<file path="src/rtl/uio_bus_arbiter.sv">
// Four-requester round-robin owner of a shared 8-bit bidirectional pad bank,
// with a one-cycle turnaround between owners and a per-grant burst cap.
module uio_bus_arbiter #(
    parameter int unsigned MAX_BURST = 8
) (
    input  logic        clk,
    input  logic        rst_n,
    input  logic [3:0]  req,
    input  logic [3:0]  dir,
    input  logic [31:0] dout,
    output logic [3:0]  gnt,
    input  logic [7:0]  uio_in,
    output logic [7:0]  uio_out,
    output logic [7:0]  uio_oe,
    output logic [7:0]  rdata,
    output logic        busy
);

    typedef enum logic [1:0] {
        ST_IDLE = 2'd0,
        ST_TURN = 2'd1,
        ST_OWN  = 2'd2
    } state_t;

    localparam logic [7:0] BURST_LAST = 8'(MAX_BURST);

    state_t      state_q, state_d;
    logic [1:0]  owner_q, owner_d;
    logic [1:0]  ptr_q,   ptr_d;
    logic [7:0]  cnt_q,   cnt_d;
    logic [3:0]  gnt_q,   gnt_d;
    logic [7:0]  rdata_q;

    logic [3:0]  owner_oh;
    logic        burst_done;
    logic        release_own;
    logic [3:0]  cand_release;
    logic [2:0]  pick_idle;
    logic [2:0]  pick_release;
    logic        drive_en;

    // Returns {found, index}; the search starts one past ptr and wraps, so
    // the previous owner is considered last.
    function automatic logic [2:0] rr_pick(input logic [3:0] cand, input logic [1:0] ptr);
        logic [2:0] res;
        logic [1:0] idx;
        res = 3'b000;
        for (int i = 4; i >= 1; i--) begin
            idx = ptr + 2'(i);
            if (cand[idx]) begin
                res = {1'b1, idx};
            end
        end
        return res;
    endfunction

    assign owner_oh     = 4'b0001 << owner_q;
    assign burst_done   = (cnt_q == BURST_LAST);
    assign release_own  = !req[owner_q] || burst_done;
    assign cand_release = burst_done ? (req & ~owner_oh) : req;
    assign pick_idle    = rr_pick(req, ptr_q);
    assign pick_release = rr_pick(cand_release, ptr_q);

    always_comb begin
        state_d = state_q;
        owner_d = owner_q;
        ptr_d   = ptr_q;
        cnt_d   = cnt_q;
        gnt_d   = 4'b0000;
        case (state_q)
            ST_IDLE: begin
                cnt_d = 8'd0;
                if (pick_idle[2]) begin
                    state_d = ST_TURN;
                    owner_d = pick_idle[1:0];
                end
            end
            ST_TURN: begin
                state_d = ST_OWN;
                ptr_d   = owner_q;
                cnt_d   = 8'd1;
                gnt_d   = owner_oh;
            end
            ST_OWN: begin
                if (release_own) begin
                    cnt_d = 8'd0;
                    if (pick_release[2]) begin
                        state_d = ST_TURN;
                        owner_d = pick_release[1:0];
                    end else begin
                        state_d = ST_IDLE;
                    end
                end else begin
                    cnt_d = cnt_q + 8'd1;
                    gnt_d = gnt_q;
                end
            end
            default: begin
                state_d = ST_IDLE;
                cnt_d   = 8'd0;
            end
        endcase
    end

    always_ff @(posedge clk or negedge rst_n) begin
        if (!rst_n) begin
            state_q <= ST_IDLE;
            owner_q <= 2'd0;
            ptr_q   <= 2'd3;
            cnt_q   <= 8'd0;
            gnt_q   <= 4'b0000;
            rdata_q <= 8'h00;
        end else begin
            state_q <= state_d;
            owner_q <= owner_d;
            ptr_q   <= ptr_d;
            cnt_q   <= cnt_d;
            gnt_q   <= gnt_d;
            rdata_q <= uio_in;
        end
    end

    // Pad drive follows dir live so a direction flip needs no turnaround;
    // it is gated by registered state, so reset drops the pads at once.
    assign drive_en = (state_q == ST_OWN) && dir[owner_q];
    assign uio_oe   = {8{drive_en}};
    assign uio_out  = drive_en ? dout[{owner_q, 3'b000} +: 8] : 8'h00;

    assign gnt   = gnt_q;
    assign rdata = rdata_q;
    assign busy  = (state_q != ST_IDLE);

endmodule

</file>
<file path="config.mk">
export PLATFORM = asap7
export DESIGN_NAME = uio_bus_arbiter
export DESIGN_NICKNAME = d
export VERILOG_FILES = /design/src/rtl/uio_bus_arbiter.sv
export SDC_FILE = /design/constraint.sdc
export NUM_CORES = 1
export LEC_CHECK = 0
export BUFFER_PORTS_ARGS = -buffer_cell BUFx4_ASAP7_75t_R
export CAP_MARGIN = 20
export CORE_MARGIN = 1.2
export CORE_UTILIZATION = 55
export CORNER = TC
export DETAILED_ROUTE_END_ITERATION = 7
export GPL_ROUTABILITY_DRIVEN = 0
export PLACE_DENSITY = 0.87
export SYNTH_ARGS = -nofsm -noshare
export SYNTH_HDL_FRONTEND = slang
export SYNTH_SLANG_ARGS = --single-unit
</file>
<file path="constraint.sdc">
# times in ps, capacitances in fF
create_clock -name clk -period 480 [get_ports clk]
set_input_delay 96 -clock clk [delete_from_list [all_inputs] [get_ports clk]]
set_output_delay 96 -clock clk [all_outputs]
set_load 0.5 [all_outputs]
</file>
<file path="asap7_excerpts/config.mk">
# Excerpt of asap7/config.mk
# A value set with ?= is a default, which the design's own settings replace.
export DONT_USE_CELLS          = *x1p*_ASAP7* *xp*_ASAP7*
export DONT_USE_CELLS          += SDF* ICG*
export PLACE_DENSITY ?= 0.60
export MIN_ROUTING_LAYER       ?= M2
export MIN_CLK_ROUTING_LAYER   ?= M4
export MAX_ROUTING_LAYER       ?= M7
</file>
<file path="asap7_excerpts/tech.lef">
# Excerpt of asap7/lef/asap7_tech_1x_201209.lef
LAYER M1
  TYPE ROUTING ;
  DIRECTION VERTICAL ;
  PITCH 0.036 ;
  WIDTH 0.018 ;
END M1
LAYER M2
  TYPE ROUTING ;
  DIRECTION HORIZONTAL ;
  WIDTH 0.018 ;
  PITCH 0.045 0.036 ;
END M2
LAYER M3
  TYPE ROUTING ;
  DIRECTION VERTICAL ;
  PITCH 0.036 ;
  WIDTH 0.018 ;
END M3
LAYER M4
  TYPE ROUTING ;
  DIRECTION HORIZONTAL ;
  PITCH 0.048 ;
  WIDTH 0.024 ;
END M4
LAYER M5
  TYPE ROUTING ;
  DIRECTION VERTICAL ;
  PITCH 0.048 ;
  WIDTH 0.024 ;
END M5
LAYER M6
  TYPE ROUTING ;
  DIRECTION HORIZONTAL ;
  PITCH 0.064 ;
  WIDTH 0.032 ;
END M6
LAYER M7
  TYPE ROUTING ;
  DIRECTION VERTICAL ;
  PITCH 0.064 ;
  WIDTH 0.032 ;
  TYPE ROUTING ;
  DIRECTION VERTICAL ;
END M7
# Excerpt of asap7/lef/asap7sc7p5t_28_R_1x_220121a.lef
SITE asap7sc7p5t
  CLASS CORE ;
  SIZE 0.054 BY 0.270 ;
END asap7sc7p5t
</file>
<file path="asap7_excerpts/setRC.tcl">
# Excerpt of asap7/setRC.tcl
# kohm/um and fF/um, for estimates until the routed wires are extracted.
set_layer_rc -layer M2 -resistance 4.62311E-02 -capacitance 1.84542E-01
set_layer_rc -layer M3 -resistance 3.63251E-02 -capacitance 1.53955E-01
set_layer_rc -layer M4 -resistance 2.03083E-02 -capacitance 1.89434E-01
set_layer_rc -layer M5 -resistance 1.93005E-02 -capacitance 1.71593E-01
set_layer_rc -layer M6 -resistance 1.18619E-02 -capacitance 1.76146E-01
set_layer_rc -layer M7 -resistance 1.25311E-02 -capacitance 1.47030E-01
set_wire_rc -signal -resistance 3.23151E-02 -capacitance 1.73323E-01
set_wire_rc -clock -resistance 5.13971E-02 -capacitance 1.44549E-01
</file>
<file path="asap7_excerpts/cells.lib">
/* An excerpt, not the whole library; the values are those that the flow read. Cells: for some kinds
   of gate, the type with the most instances after synthesis (run 1). It also covers part of the
   worst setup path after layout (run 1). Delay tables are given for some arcs of that path, cut to
   the rows and columns near its slews and loads. Of an arc's conditions, only those that set its
   delay on the path are kept. The other tables are samples, cut to their first index points. Units
   and nominal conditions, the same in each file, are given once. Other cells, attributes and tables
   are omitted. */
/* asap7/lib/NLDM/asap7sc7p5t_AO_RVT_TT_nldm_211120.lib.gz */
library (asap7sc7p5t_AO_RVT_TT_nldm_211120) {
  delay_model : table_lookup;
  capacitive_load_unit (1,ff);
  leakage_power_unit : "1pW";
  time_unit : "1ps";
  voltage_unit : "1V";
  input_threshold_pct_fall : 50;
  input_threshold_pct_rise : 50;
  nom_temperature : 25;
  nom_voltage : 0.7;
  output_threshold_pct_fall : 50;
  output_threshold_pct_rise : 50;
  slew_lower_threshold_pct_fall : 10;
  slew_lower_threshold_pct_rise : 10;
  slew_upper_threshold_pct_fall : 90;
  slew_upper_threshold_pct_rise : 90;
  operating_conditions (PVT_0P7V_25C) {
    process : 1;
    temperature : 25;
    voltage : 0.7;
  }
  lu_table_template (delay_template_7x7_x1) {
    variable_1 : input_net_transition;
    variable_2 : total_output_net_capacitance;
  }
  cell (AO21x1_ASAP7_75t_R) {
    area : 0.08748;
    leakage_power () {
      value : 121.333;
    }
    pin (Y) {
      direction : output;
      function : "(A1 * A2) + (B)";
      timing () {
        related_pin : "B";
        timing_sense : positive_unate;
        timing_type : combinational;
        when : "(!A1 * A2)";
        cell_fall (delay_template_7x7_x1) {
          index_1 ("10, 20");
          index_2 ("0.72, 1.44");
          values ( \
            "22.0584, 25.1099", \
            "24.6174, 27.6486" \
          );
        }
      }
    }
    pin (A1) {
      direction : input;
      capacitance : 0.556025;
    }
    pin (A2) {
      direction : input;
      capacitance : 0.57002;
    }
    pin (B) {
      direction : input;
      capacitance : 0.570737;
    }
  }
}
/* asap7/lib/NLDM/asap7sc7p5t_INVBUF_RVT_TT_nldm_220122.lib.gz */
library (asap7sc7p5t_INVBUF_RVT_TT_nldm_211120) {
  lu_table_template (delay_template_7x7_x1) {
    variable_1 : input_net_transition;
    variable_2 : total_output_net_capacitance;
  }
  cell (BUFx2_ASAP7_75t_R) {
    area : 0.0729;
    leakage_power () {
      value : 136.426;
    }
    pin (Y) {
      direction : output;
      function : "A";
    }
    pin (A) {
      direction : input;
      capacitance : 0.534279;
    }
  }
  cell (BUFx4_ASAP7_75t_R) {
    area : 0.10206;
    pin (Y) {
      direction : output;
      function : "A";
      timing () {
        related_pin : "A";
        timing_sense : positive_unate;
        timing_type : combinational;
        cell_fall (delay_template_7x7_x1) {
          index_1 ("10, 20, 40");
          index_2 ("2.88, 5.76, 11.52");
          values ( \
            "27.8941, 31.5193, 37.4587", \
            "31.4725, 35.1102, 41.0524", \
            "38.9116, 42.5448, 48.4766" \
          );
        }
      }
    }
    pin (A) {
      direction : input;
      capacitance : 0.538751;
    }
  }
}
/* asap7/lib/NLDM/asap7sc7p5t_OA_RVT_TT_nldm_211120.lib.gz */
library (asap7sc7p5t_OA_RVT_TT_nldm_211120) {
  lu_table_template (delay_template_7x7_x1) {
    variable_1 : input_net_transition;
    variable_2 : total_output_net_capacitance;
  }
  cell (OA211x2_ASAP7_75t_R) {
    area : 0.11664;
    pin (Y) {
      direction : output;
      function : "(A1 * B * C) + (A2 * B * C)";
      timing () {
        related_pin : "B";
        timing_sense : positive_unate;
        timing_type : combinational;
        when : "(A1 * A2 * C)";
        cell_fall (delay_template_7x7_x1) {
          index_1 ("5, 10");
          index_2 ("5.76, 11.52");
          values ( \
            "45.5272, 56.2338", \
            "47.2683, 57.9714" \
          );
        }
      }
      timing () {
        related_pin : "C";
        timing_sense : positive_unate;
        timing_type : combinational;
        when : "(A1 * A2 * B)";
        cell_fall (delay_template_7x7_x1) {
          index_1 ("40, 80");
          index_2 ("1.44, 2.88, 5.76");
          values ( \
            "49.774, 53.8421, 60.2916", \
            "64.0913, 68.2256, 74.6866" \
          );
        }
      }
    }
    pin (A1) {
      direction : input;
      capacitance : 0.488092;
    }
    pin (A2) {
      direction : input;
      capacitance : 0.516908;
    }
    pin (B) {
      direction : input;
      capacitance : 0.393812;
    }
    pin (C) {
      direction : input;
      capacitance : 0.404454;
    }
  }
}
/* asap7/lib/NLDM/asap7sc7p5t_SEQ_RVT_TT_nldm_220123.lib */
library (asap7sc7p5t_SEQ_RVT_TT_nldm_220123) {
  lu_table_template (delay_template_7x7) {
    variable_1 : input_net_transition;
    variable_2 : total_output_net_capacitance;
  }
  power_lut_template (passive_power_template_7x1) {
    variable_1 : input_transition_time;
  }
  cell (DFFASRHQNx1_ASAP7_75t_R) {
    area : 0.37908;
    leakage_power () {
      value : 288.555;
    }
    pin (QN) {
      direction : output;
      function : "IQN";
      timing () {
        related_pin : "CLK";
        timing_sense : non_unate;
        timing_type : rising_edge;
        cell_fall (delay_template_7x7) {
          index_1 ("20, 40, 80");
          index_2 ("5.76, 11.52");
          values ( \
            "85.7377, 107.359", \
            "91.4094, 113.046", \
            "99.6339, 121.274" \
          );
        }
      }
    }
    pin (CLK) {
      direction : input;
      capacitance : 0.462899;
      internal_power () {
        when : "(!D * !RESETN * !SETN * !QN)";
        rise_power (passive_power_template_7x1) {
          index_1 ("5, 10, 20");
          values ( \
            "0.267014, 0.264108, 0.259228" \
          );
        }
      }
    }
    pin (D) {
      direction : input;
      capacitance : 0.561679;
    }
    pin (RESETN) {
      direction : input;
      capacitance : 0.73979;
    }
    pin (SETN) {
      direction : input;
      capacitance : 1.07945;
    }
    ff (IQN,IQNN) {
      clear : "!SETN";
      clocked_on : "CLK";
      next_state : "!D";
      preset : "!RESETN";
    }
  }
}
/* asap7/lib/NLDM/asap7sc7p5t_SIMPLE_RVT_TT_nldm_211120.lib.gz */
library (asap7sc7p5t_SIMPLE_RVT_TT_nldm_211120) {
  lu_table_template (delay_template_7x7_x1) {
    variable_1 : input_net_transition;
    variable_2 : total_output_net_capacitance;
  }
  cell (AND2x2_ASAP7_75t_R) {
    area : 0.08748;
    leakage_power () {
      value : 149.786;
    }
    pin (Y) {
      direction : output;
      function : "(A * B)";
      timing () {
        related_pin : "A";
        timing_sense : positive_unate;
        timing_type : combinational;
        cell_fall (delay_template_7x7_x1) {
          index_1 ("40, 80, 160");
          index_2 ("1.44, 2.88, 5.76");
          values ( \
            "32.0602, 35.2617, 40.5906", \
            "42.0096, 45.4473, 51.0381", \
            "56.0245, 59.8294, 65.762" \
          );
        }
      }
    }
    pin (A) {
      direction : input;
      capacitance : 0.483326;
    }
    pin (B) {
      direction : input;
      capacitance : 0.526322;
    }
  }
  cell (OR2x2_ASAP7_75t_R) {
    area : 0.08748;
    pin (Y) {
      direction : output;
      function : "(A) + (B)";
      timing () {
        related_pin : "B";
        timing_sense : positive_unate;
        timing_type : combinational;
        cell_fall (delay_template_7x7_x1) {
          index_1 ("5, 10");
          index_2 ("1.44, 2.88");
          values ( \
            "22.7402, 26.1801", \
            "24.0987, 27.5225" \
          );
        }
      }
    }
    pin (A) {
      direction : input;
      capacitance : 0.506717;
    }
    pin (B) {
      direction : input;
      capacitance : 0.520764;
    }
  }
}
</file>
== Word level (Yosys, flattened, before mapping) ==
Cells that the tools add are included.

* Add/sub/neg operators: 4
* Magnitude comparators: 5
* Eq/ne operators: 6
* Shifts and indexed selects: 2
* Multiplexer cells: 42
* Bitwise operators: 2
* Reductions and logical operators: 8

{| class="wikitable"
|+ Operator list
! operator !! number
|-
| 32-bit by 6-bit variable part select with 8-bit output || 1
|-
| 3-bit 2-to-1 mux || 8
|-
| 1-bit binary-select mux with 2-bit select || 10
|-
| 8-bit 2-to-1 mux || 2
|-
| 8-bit one-hot mux with 2 select lines || 1
|-
| 2-bit by 3-bit less-than comparator with 1-bit output, second input constant || 5
|-
| 1-bit 2-to-1 mux || 11
|-
| 2-bit 2-to-1 mux || 5
|-
| 8-bit by 1-bit adder with 8-bit output, second input constant || 1
|-
| 8-bit by 4-bit == test with 1-bit output, second input constant || 1
|-
| 4-bit 2-to-1 mux || 2
|-
| 4-bit one-hot mux with 2 select lines || 1
|-
| 2-bit != test, second input constant || 3
|-
| 2-bit one-hot mux with 3 select lines || 1
|-
| 2-bit adder, second input constant || 2
|-
| 4-bit bitwise AND || 1
|-
| 4-bit inverter || 1
|-
| 2-bit one-hot mux with 2 select lines || 1
|-
| 4-bit AND reduction || 1
|-
| 2-bit nonzero test || 2
|-
| 1-bit by 2-bit left shift with 4-bit output, first input constant || 1
|-
| 2-bit by 1-bit adder with 2-bit output, second input constant || 1
|-
| 2-bit by 1-bit == test with 1-bit output, second input constant || 1
|-
| 2-bit == test, second input constant || 1
|-
| other kinds (5) || 5
|}

* Register bits after elaboration: 26
* Logic and storage cells: 75

== Longest topological paths before layout ==
Gate-level depths: netlist (run 1).

* Depth after elaboration: 13
* Mapped depth: 7
* Gate-level depth less buffers: 6

== Worst setup path before layout (run 1) ==
OpenSTA, ideal clock, no wires.

* Kind: input to output
* Start point: in dir[2]
* End point: out uio_out[0]
* Arrival: 261.9 ps
* Required time: 384.0 ps
* Path slack: 122.1 ps
* Cell stages on the path: 6
* Cell sequence: AND2x2 AO21x1 OR2x2 OA211x2 BUFx2 OA211x2

* Cells in the longest elaborated chain, start to end: 4

{| class="wikitable"
|+ RTL lines
! what !! RTL line !! RTL
|-
| from (decl) || 9 || <nowiki>input logic [3:0] dir,</nowiki>
|-
| 1-bit binary-select mux with 2-bit select || 125 || <nowiki>assign drive_en = (state_q == ST_OWN) && dir[owner_q];</nowiki>
|-
| 1-bit 2-to-1 mux (not written as such) || 125 ||
|-
| 1-bit logical AND || 125 ||
|-
| named net drive_en || 40 || <nowiki>logic drive_en;</nowiki>
|-
| 8-bit 2-to-1 mux || 127 || <nowiki>assign uio_out = drive_en ? dout[{owner_q, 3'b000} +: 8] : 8'h00;</nowiki>
|-
| to (decl) || 13 || <nowiki>output logic [7:0] uio_out,</nowiki>
|}

The timed path passes the listed nets, and every way through them passes these cells. The select of a mux whose other input is x is not followed.

== Worst setup path in the final report (run 1) ==
* Start point: reg owner_q[0]
* End point: out uio_out[3]

* Cells in the longest elaborated chain, start to end: 4
* Elaborated cells between the ends (all ways): 5

{| class="wikitable"
|+ RTL lines
! what !! RTL line !! RTL
|-
| from (decl) || 28 || <nowiki>logic [1:0] owner_q, owner_d;</nowiki>
|-
| from (signal assigned) || 115 || <nowiki>owner_q <= owner_d;</nowiki>
|-
| branches (longest 3 deep; another with 32-bit by 6-bit variable part select with 8-bit output) || n/a ||
|-
| 8-bit 2-to-1 mux (*) || 127 ||
|}

Mark *: on every way between the ends. The select of a mux whose other input is x is not followed.

== Use of the excerpt's cells after synthesis (run 1) ==
{| class="wikitable"
|+ Instances and area
! library cell !! number !! total area (µm²)
|-
| AO21x1 || 28 || 2.449
|-
| DFFASRHQNx1 || 26 || 9.856
|-
| AND2x2 || 24 || 2.100
|-
| BUFx2 || 18 || 1.312
|-
| OA211x2 || 14 || 1.633
|-
| OR2x2 || 12 || 1.050
|-
| types not in the excerpt (25) || 94 || 8.763
|-
| all cells || 216 || 27.163
|}

== Cell delays on the worst setup path of the routed design (run 1) ==
Extracted parasitics: loads include the wires, and delays are computed at the effective capacitance, not at the whole load.

* Kind: register to output
* Clock arrival at the launching flip-flop: 50.4 ps

{| class="wikitable"
|+ Arcs
! library cell !! timing arc !! edge in and out !! wire delay to the input (ps) !! input slew (ps) !! load (fF) !! arc delay (ps)
|-
| DFFASRHQNx1 || CLK -> QN || rise -> fall || 0.0 || 44.9 || 9.13 || 104.7
|-
| AND2x2 || A -> Y || fall -> fall || 0.6 || 81.9 || 0.62 || 40.4
|-
| AO21x1 || B -> Y || fall -> fall || 0.0 || 10.1 || 0.63 || 21.7
|-
| OR2x2 || B -> Y || fall -> fall || 0.1 || 9.3 || 0.44 || 21.5
|-
| OA211x2 || B -> Y || fall -> fall || 0.0 || 9.5 || 8.75 || 51.7
|-
| OA211x2 || C -> Y || fall -> fall || 2.1 || 42.8 || 0.64 || 48.5
|-
| BUFx4 || A -> Y || fall -> fall || 0.1 || 12.8 || 0.67 || 26.1
|}

* Arrival: 368.0 ps
* Required time: 384.0 ps
* Path slack: 16.0 ps

==> results of run 1 <==
[sequential cells by signal, summed over array words and instances (netlist names)]
| signal | cells |
|---|---|
| ptr_q | 2 |
| owner_q | 2 |
| state_q | 2 |
| cnt_q | 8 |
| rdata | 8 |
| gnt | 4 |
[path summary, 6_finish.rpt]
path	from	end	depth (start not counted)
max	owner_q[0]	uio_out[3]	6
min	uio_in[7]	rdata[7]	1
max reg2reg	owner_q[0]	owner_q[0]	7
min reg2reg	gnt[3]	gnt[3]	2
max in group asynchronous	rst_n	ptr_q[1]	1
min in group asynchronous	rst_n	gnt[0]	1
[cell families (layout without fill, tap and decap cells)]
logic type / count (synthesis) / in the layout / synth area share
buffers and inverters: 43 / 109 / 0.0945
other: 1 / 26 / 0.00161
xor gates and xnor gates: 2 / 2 / 0.0118
AOI/OAI and AO/OA: 62 / 62 / 0.250
and+or+nand+nor: 82 / 82 / 0.279
DFF: 26 / 26 / 0.363
[routing by layer]
layer / track usage / up-vias / wire [um]
M4: 0.0236 / 46 / 67
M5: 0.0241 / 0 / 38
M6: 0 / 0 / 0
M1: - / 892 / -
M2: 0.194 / 1220 / 216
M7: 0 / - / 0
M3: 0.188 / 184 / 316
[placed cells by master, fill, tap and decap left out, types with 3 or more instances in the layout]
| master | n |
|---|---|
| BUFx4 | 78 |
| AO21x1 | 28 |
| DFFASRHQNx1 | 26 |
| TIEHIx1 | 26 |
| AND2x2 | 24 |
| INVx1 | 18 |
| OA211x2 | 14 |
| OR2x2 | 12 |
| NAND2x1 | 12 |
| NOR2x1 | 9 |
| OR3x1 | 7 |
| AND3x1 | 7 |
| INVx2 | 5 |
| OR4x1 | 4 |
| OA21x2 | 4 |
| AO32x1 | 4 |
| BUFx3 | 4 |
| AOI22x1 | 3 |
| BUFx2 | 3 |
[power by group]
group / internal [mW] / switching, mW
Clock: 0.00743 / 0.0196
Combinational: 0.129 / 0.0936
Sequential: 0.0698 / 0.0238
[area by class of cell]
| class | count | area [um2] |
|---|---|---|
| Timing Repair Buffer | 82 | 8.31 |
| Sequential cell | 26 | 9.86 |
| Inverter | 23 | 1.08 |
| Tie cell | 26 | 1.14 |
| Tap cell | 50 | 1.46 |
| Fill cell | 263 | 10.2 |
| Multi-Input combinational cell | 146 | 14.7 |
| Clock buffer | 3 | 0.219 |
| Clock inverter | 1 | 0.0729 |
[per-stage QoR]
stage	worst slack, ps	cells	hold slack [ps]	total power [mW]	cell area [um2]
2_1_floorplan	122	241	67.2	0.268	28.3
3_3_place_gp	76.7	353	68.6	0.316	36.5
3_5_place_dp	75.9	353	68.5	0.318	36.5
4_1_cts	15.0	357	44.0	0.344	36.8
5_1_grt	2.02	357	41.9	0.357	36.8
6_report	16.0	357	44.0	0.343	36.8
==> results.md, run 1 <==
- Slew @ Worst Pin: 96.3 ps
- Minimum clock period: 464 ps
- Max Slew Vio Count: 0
- Sequential fraction of the synthesis area: 0.363
- Via/cell ratio: 6.56
- Commonest cells post-synth: 28 x AO21x1, 26 x DFFASRHQNx1, 24 x AND2x2
- Buf/Inv on CP: 1
- Yosys top cell by area: DFFASRHQNx1
- Setup_tns: 0 ps
- Top FF cell, synth: DFFASRHQNx1
- Core footprint: 47.0 um2
- Share of cells above drive strength 1: 0.505
- CTS clk-pin slew, worst paths: 45 ps
- Starting density of the core: 0.578
- Post-Synthesis Cell Area: 27.2 um2
- Ys async rst share: 1.00
- RSZ-0062 raised after global routing: false
- Synth top area cells: DFFASRHQNx1 36%, AO21x1 9.0%, AND2x2 7.7%
- Worst Skew: 4.91 ps
- Period utilisation layout: 0.967
- # nets final: 358
- Layout overhead on the synthesized area: 35.6%
- Top-count cell post-synth: AO21x1
- Residual DRC count: 0
- Slowest CP cell: DFFASRHQNx1
- Avg Cell Area, Syn: 0.126 um2
- Routed WL: 638 um
- Slew headroom: 0.699
- Die Wd: 9.43 um
- Final setup vio count: 0
- Tot GR Track Use: 0.0891
- CTS Buf Count: 3
- Fmax: 2.16 GHz
- CTS tree: done
- Crit-path leading delay family: compound AO/OA/AOI/OAI gates
- Remaining Overflow, GRT: 0
- DRT antenna net count: 0
- I/O pin count: 79
- Largest net degree at the start of global routing: 27
- Number of DRC markers in iteration 0: 62
- Detailed-route via count: 2,342
- Clk sinks: 26
- Worst hold path class: in2reg
- CP peak stage delay: 105 ps
- Yosys cell types: 31
- Reg2Reg Setup Slack: 109 ps
- Cell mode on critical path: OA211x2
- CP Cell Sequence: AND2x2 > AO21x1 > OR2x2 > OA211x2 > OA211x2 > BUFx4
- Resized cells post-CTS: 0
- Cell Pwr Density: 9320 nW/um2
- PortBufs: 78
- Setup bufs post-CTS: 0
- Die height: 9.43 um
- CP arrival: 368 ps
- Max cap viols: 0
- Top-area cell type share of the netlist area: 0.363
- Number of diodes: 0
- Post-Syn Instances: 216
- Maximum VDD drop: 2.67 mV
- # rows: 25
- Fin. Hold Viols: 0
- Req. time, crit path: 384 ps
- Worst skew pair latency: 51 ps
- Clock Path Buffers: 2
- Iteration count of the initial detailed-routing pass: 3
- First-pass GRT wire length: 1.02 mm
- CTS H-tree lvls: 1
- Full die area: 88.9 um2
- CP Class: reg2out
- Critical Path End Type: output pin
- DP Wirelength: 525 um
- Lkg Pwr: 29.7 nW
- Vias in the first global route: 2,202
- Fin util: 0.783
- Wirelength per Cell: 1.79 um
- CP max FO: 16
- Yosys reg bits: 26
- Worst Setup Start Kind: flip-flop
- Warnings from Yosys: 1
- Clock root buffer master: BUFx2
- CTS Hold Buffers Added: 0
- Status: finished, final reports clean
Power figures use the tool's default switching activity.
==> inputs of run 2 (changes only) <==
SETUP_SLACK_MARGIN = 50.0   (was unset)
SLEW_MARGIN = 20   (was unset)
==> results.md, run 2 (synthesis results as in run 1) <==
- Maximum VDD drop: 2.69 mV
- Cell mode on critical path: OA211x2
- Lkg Pwr: 30.4 nW
- CTS tree: done
- Routed WL: 667 um
- Fin. Hold Viols: 0
- Final WS setup: 64.5 ps
- Worst Skew: 5.87 ps
- CTS clk-pin slew, worst paths: 46 ps
- Vias in the first global route: 2,216
- Worst hold path class: in2async
- Tot GR Track Use: 0.0895
- Max cap viols: 0
- Worst Setup Start Kind: flip-flop
- Residual DRC count: 0
- DP Wirelength: 525 um
- Resized cells post-CTS: 0
- Wirelength per Cell: 1.84 um
- First-pass GRT wire length: 1.03 mm
- CP arrival: 320 ps
- DRT antenna net count: 0
- Worst skew pair latency: 52 ps
- # nets final: 363
- Number of diodes: 0
- CP Class: reg2out
- Die height: 9.43 um
- Layout overhead on the synthesized area: 37.3%
- Full die area: 88.9 um2
- Fin util: 0.793
- Slowest CP cell: DFFASRHQNx1
- Final setup vio count: 0
- Crit-path leading delay family: compound AO/OA/AOI/OAI gates
- Iteration count of the initial detailed-routing pass: 4
- Die Wd: 9.43 um
- Commonest non-fill, non-tap cells in the layout: 78 x BUFx4, 28 x AO21x1, 26 x DFFASRHQNx1, 26 x TIEHIx1, 24 x AND2x2
- CTS Buf Count: 3
- Status: finished, final reports clean
- I/O pin count: 79
- Remaining Overflow, GRT: 0
- Via/cell ratio: 6.69
- Setup_tns: 0 ps
- PortBufs: 78
- Clock Path Buffers: 2
- Critical Path End Type: output pin
- Core footprint: 47.0 um2
- RSZ-0062 raised after global routing: false
- Share of cells above drive strength 1: 0.513
- CTS H-tree lvls: 1
- CP Cell Sequence: AND2x2 > AO21x1 > OR2x2 > OA211x2 > OA211x2 > BUFx4
- Max Slew Vio Count: 0
- Cell Pwr Density: 9490 nW/um2
- Detailed-route via count: 2,422
- Number of DRC markers in iteration 0: 47
- Slew headroom: 0.711
- Starting density of the core: 0.578
- # rows: 25
- Period utilisation layout: 0.866
- CP max FO: 7
- Req. time, crit path: 384 ps
- CP peak stage delay: 77 ps
- DP Worst Slack: 75.9 ps
- Slew @ Worst Pin: 92.3 ps
- Largest net degree at the start of global routing: 27
- Minimum clock period: 416 ps
- Clk sinks: 26
- Commonest non-fill, non-tap cell in the layout: BUFx4
- Fmax: 2.41 GHz
- Buf/Inv on CP: 1
- Clock root buffer master: BUFx2
==> run 2: cell types whose count changed in the layout (fill, tap and decap cells not counted), sizes merged <==
cell   previous run  this run
OA211            14        15
BUF              85        89
==> run 2: layout make-up <==
class	count	area, um2
sequential	26	9.86
multi-input combinational	147	14.8
timing repair buffer	86	8.66
fill	257	9.72
tap	50	1.46
clock inverter	1	0.0729
clock buffer	3	0.219
inverter	23	1.08
tie	26	1.14
==> run 2: worst paths after layout <==
path | startpoint | to | slack (ps) | cells past startpoint
min in group clk | uio_in[4] | rdata[4] | 43 | 1
setup / recovery | owner_q[0] | uio_out[1] | 64 | 6
max in group asynchronous | rst_n | ptr_q[1] | 389 | 1
hold / removal | rst_n | gnt[2] | 43 | 1
setup reg to reg | owner_q[1] | owner_q[0] | 126 | 7
hold reg to reg | gnt[1] | gnt[1] | 66 | 2
==> run 2: what timing repair did <==
item	4_1_cts	5_1_grt
pin swaps	0	1
setup buffers	2	2
cloned	0	1
hold buffers	0	0
endpoints found under the hold margin	0	0
setup endpoints to repair	8	8
==> run 2: worst reg2reg max path: stages, from the launching register on <==
cell and delay, ps:
DFFASRHQNx1 100, BUFx3 42, AND2x2 25, AND5x1 49, NOR2x1 18, OR4x1 47
OA211x2 44, AOI22x1 15
==> run 2: where the power goes <==
| group | internal [mW] | total, mW | switching, mW |
|---|---|---|---|
| Sequential | 0.0697 | 0.0902 | 0.0205 |
| Clock | 0.00743 | 0.0274 | 0.0200 |
| Combinational | 0.135 | 0.236 | 0.101 |
| Total | 0.212 | 0.354 | 0.142 |
==> run 2: per-layer routing <==
metal  up-vias  track usage  routed length (um)
M7           -            0                   0
M6           0            0                   0
M5           0       0.0250                  38
M4          52       0.0236                  76
M3         204        0.189                 333
M2        1261        0.194                 219
M1         905            -                   -
==> run 2: per-stage QoR <==
step | total power, mW | cells | hold slack (ps) | area (um2)
detailed placement | 0.318 | 353 | 68.5 | 36.5
floorplan | 0.268 | 241 | 67.2 | 28.3
CTS | 0.347 | 359 | 44.0 | 37.0
global route | 0.367 | 362 | 41.9 | 37.3
global placement | 0.316 | 353 | 68.6 | 36.5
finish | 0.354 | 362 | 43.1 | 37.3
==> inputs of run 3 (changes only) <==
GPL_TIMING_DRIVEN = 0   (was unset)
==> results.md, run 3 (synthesis results as in run 1) <==
- RSZ-0062 raised after global routing: true
- Via/cell ratio: 6.32
- DP Wirelength: 530 um
- CP Cell Sequence: BUFx6f > AND2x2 > AO21x1 > OR2x2 > OA211x2 > BUFx6f > OA211x2 > BUFx4
- CTS H-tree lvls: 1
- Critical Path End Type: output pin
- Die height: 9.43 um
- CTS Hold Buffers Added: 0
- Fin. Hold Viols: 0
- Wire length on M2: 216 um
- Iteration count of the initial detailed-routing pass: 4
- Clk sinks: 26
- Final WS setup: 55.9 ps
- Commonest non-fill, non-tap cell in the layout: BUFx4
- Worst hold path class: in2async
- DRT antenna net count: 0
- Overall power: 372 uW
- Slowest CP cell: DFFASRHQNx1
- Wirelength per Cell: 1.74 um
- Slew @ Worst Pin: 67.2 ps
- Fin util: 0.816
- Slew headroom: 0.790
- CP arrival: 328 ps
- Tot GR Track Use: 0.0901
- Worst Setup Start Kind: flip-flop
- Max cap viols: 0
- Fmax: 2.36 GHz
- Req. time, crit path: 384 ps
- Commonest non-fill, non-tap cells in the layout: 73 x BUFx4, 28 x AO21x1, 26 x DFFASRHQNx1, 26 x TIEHIx1, 24 x AND2x2
- DP Worst Slack: 63.4 ps
- # rows: 25
- Clock Path Buffers: 2
- Worst Skew: 5.12 ps
- Maximum VDD drop: 2.87 mV
- Reg power frac: 0.214
- CP peak stage delay: 67 ps
- Routed M4 length: 79 um
- Max Slew Vio Count: 0
- Minimum clock period: 424 ps
- Die Wd: 9.43 um
- Number of diodes: 0
- CTS tree: done
- Starting density of the core: 0.578
- Internal power: 229 uW
- Worst skew pair latency: 50 ps
- Status: finished, final reports clean
- Period utilisation layout: 0.884
- I/O pin count: 79
- Setup_tns: 0 ps
- Final setup vio count: 0
- Clock root buffer master: BUFx2
- # nets final: 375
- Core footprint: 47.0 um2
- Layout overhead on the synthesized area: 41.2%
- Largest net degree at the start of global routing: 27
- Vias in the first global route: 2,136
- CP Class: reg2out
- Net Sw Power: 142 uW
- Detailed-route via count: 2,365
- Full die area: 88.9 um2
- Cell Pwr Density: 9690 nW/um2
- CTS clk-pin slew, worst paths: 41 ps
- First-pass GRT wire length: 1.03 mm
- Residual DRC count: 0
- Clock Power Share: 0.085
- Remaining Overflow, GRT: 0
- CP max FO: 8
- Routed WL: 652 um
- Number of DRC markers in iteration 0: 37
- PortBufs: 77
- Share of cells above drive strength 1: 0.531
- Sw frac: 0.383
- M3 wire length: 310 um
- Lkg Pwr: 31.9 nW
- CTS Buf Count: 3
- Combinational share of power: 0.701
run 3: per-layer routing:
| layer | track usage | share of wire |
|---|---|---|
| M5 | 0.0323 | 0.071 |
| M6 | 0 | 0 |
| M2 | 0.190 | 0.33 |
| M7 | 0 | 0 |
| M3 | 0.182 | 0.48 |
| M4 | 0.0324 | 0.12 |
run 3: area by class of cell:
cell class | instances | area (um2)
fillers | 262 | 8.66
tie cells | 26 | 1.14
flip-flops and latches | 26 | 9.86
plain buffers | 20 | 1.66
clock buffers | 4 | 0.394
inverters | 23 | 1.08
multi-input cells | 146 | 14.7
well taps | 50 | 1.46
repair buffers | 79 | 8.08
run 3: power by group through the flow:
stage / clock network (mW) / registers (mW) / logic, mW
detailed placement: 0 / 0.0810 / 0.253
floorplan: 0 / 0.0796 / 0.188
global route: 0.0332 / 0.0805 / 0.273
global placement: 0 / 0.0808 / 0.251
CTS: 0.0317 / 0.0796 / 0.258
finish: 0.0316 / 0.0797 / 0.261
run 3: metrics by stage:
stage | cells | hold WS, ps | cell area [um2]
floorplan | 241 | 67.2 | 28.3
global placement | 368 | 68.5 | 37.6
detailed placement | 368 | 69.0 | 37.6
CTS | 373 | 46.0 | 38.2
global route | 374 | 43.0 | 38.4
finish | 374 | 46.2 | 38.4
run 3: worst paths after layout:
check,end,slack (ps),depth (start not counted),startpoint
setup / recovery,uio_out[4],56,8,owner_q[0]
hold / removal,cnt_q[6],46,1,rst_n
setup reg to reg,owner_q[0],156,6,cnt_q[0]
hold reg to reg,gnt[3],66,2,gnt[3]
max in group asynchronous,ptr_q[0],388,1,rst_n
min in group clk,rdata[5],46,1,uio_in[5]
run 3: worst max-delay path: cells and delay by family (launching register included):
family          cells  cell delay [ps]
simple gates        2               41
compound gates      3               96
flops               1               67
buf+inv             3               72
run 3: timing repair:
| item | in CTS | in global routing |
|---|---|---|
| setup buffers | 1 | 0 |
| setup endpoints to repair | 16 | 8 |
| pin swaps | 0 | 2 |
| gates resized for setup | 5 | 5 |
| cloned | 0 | 1 |
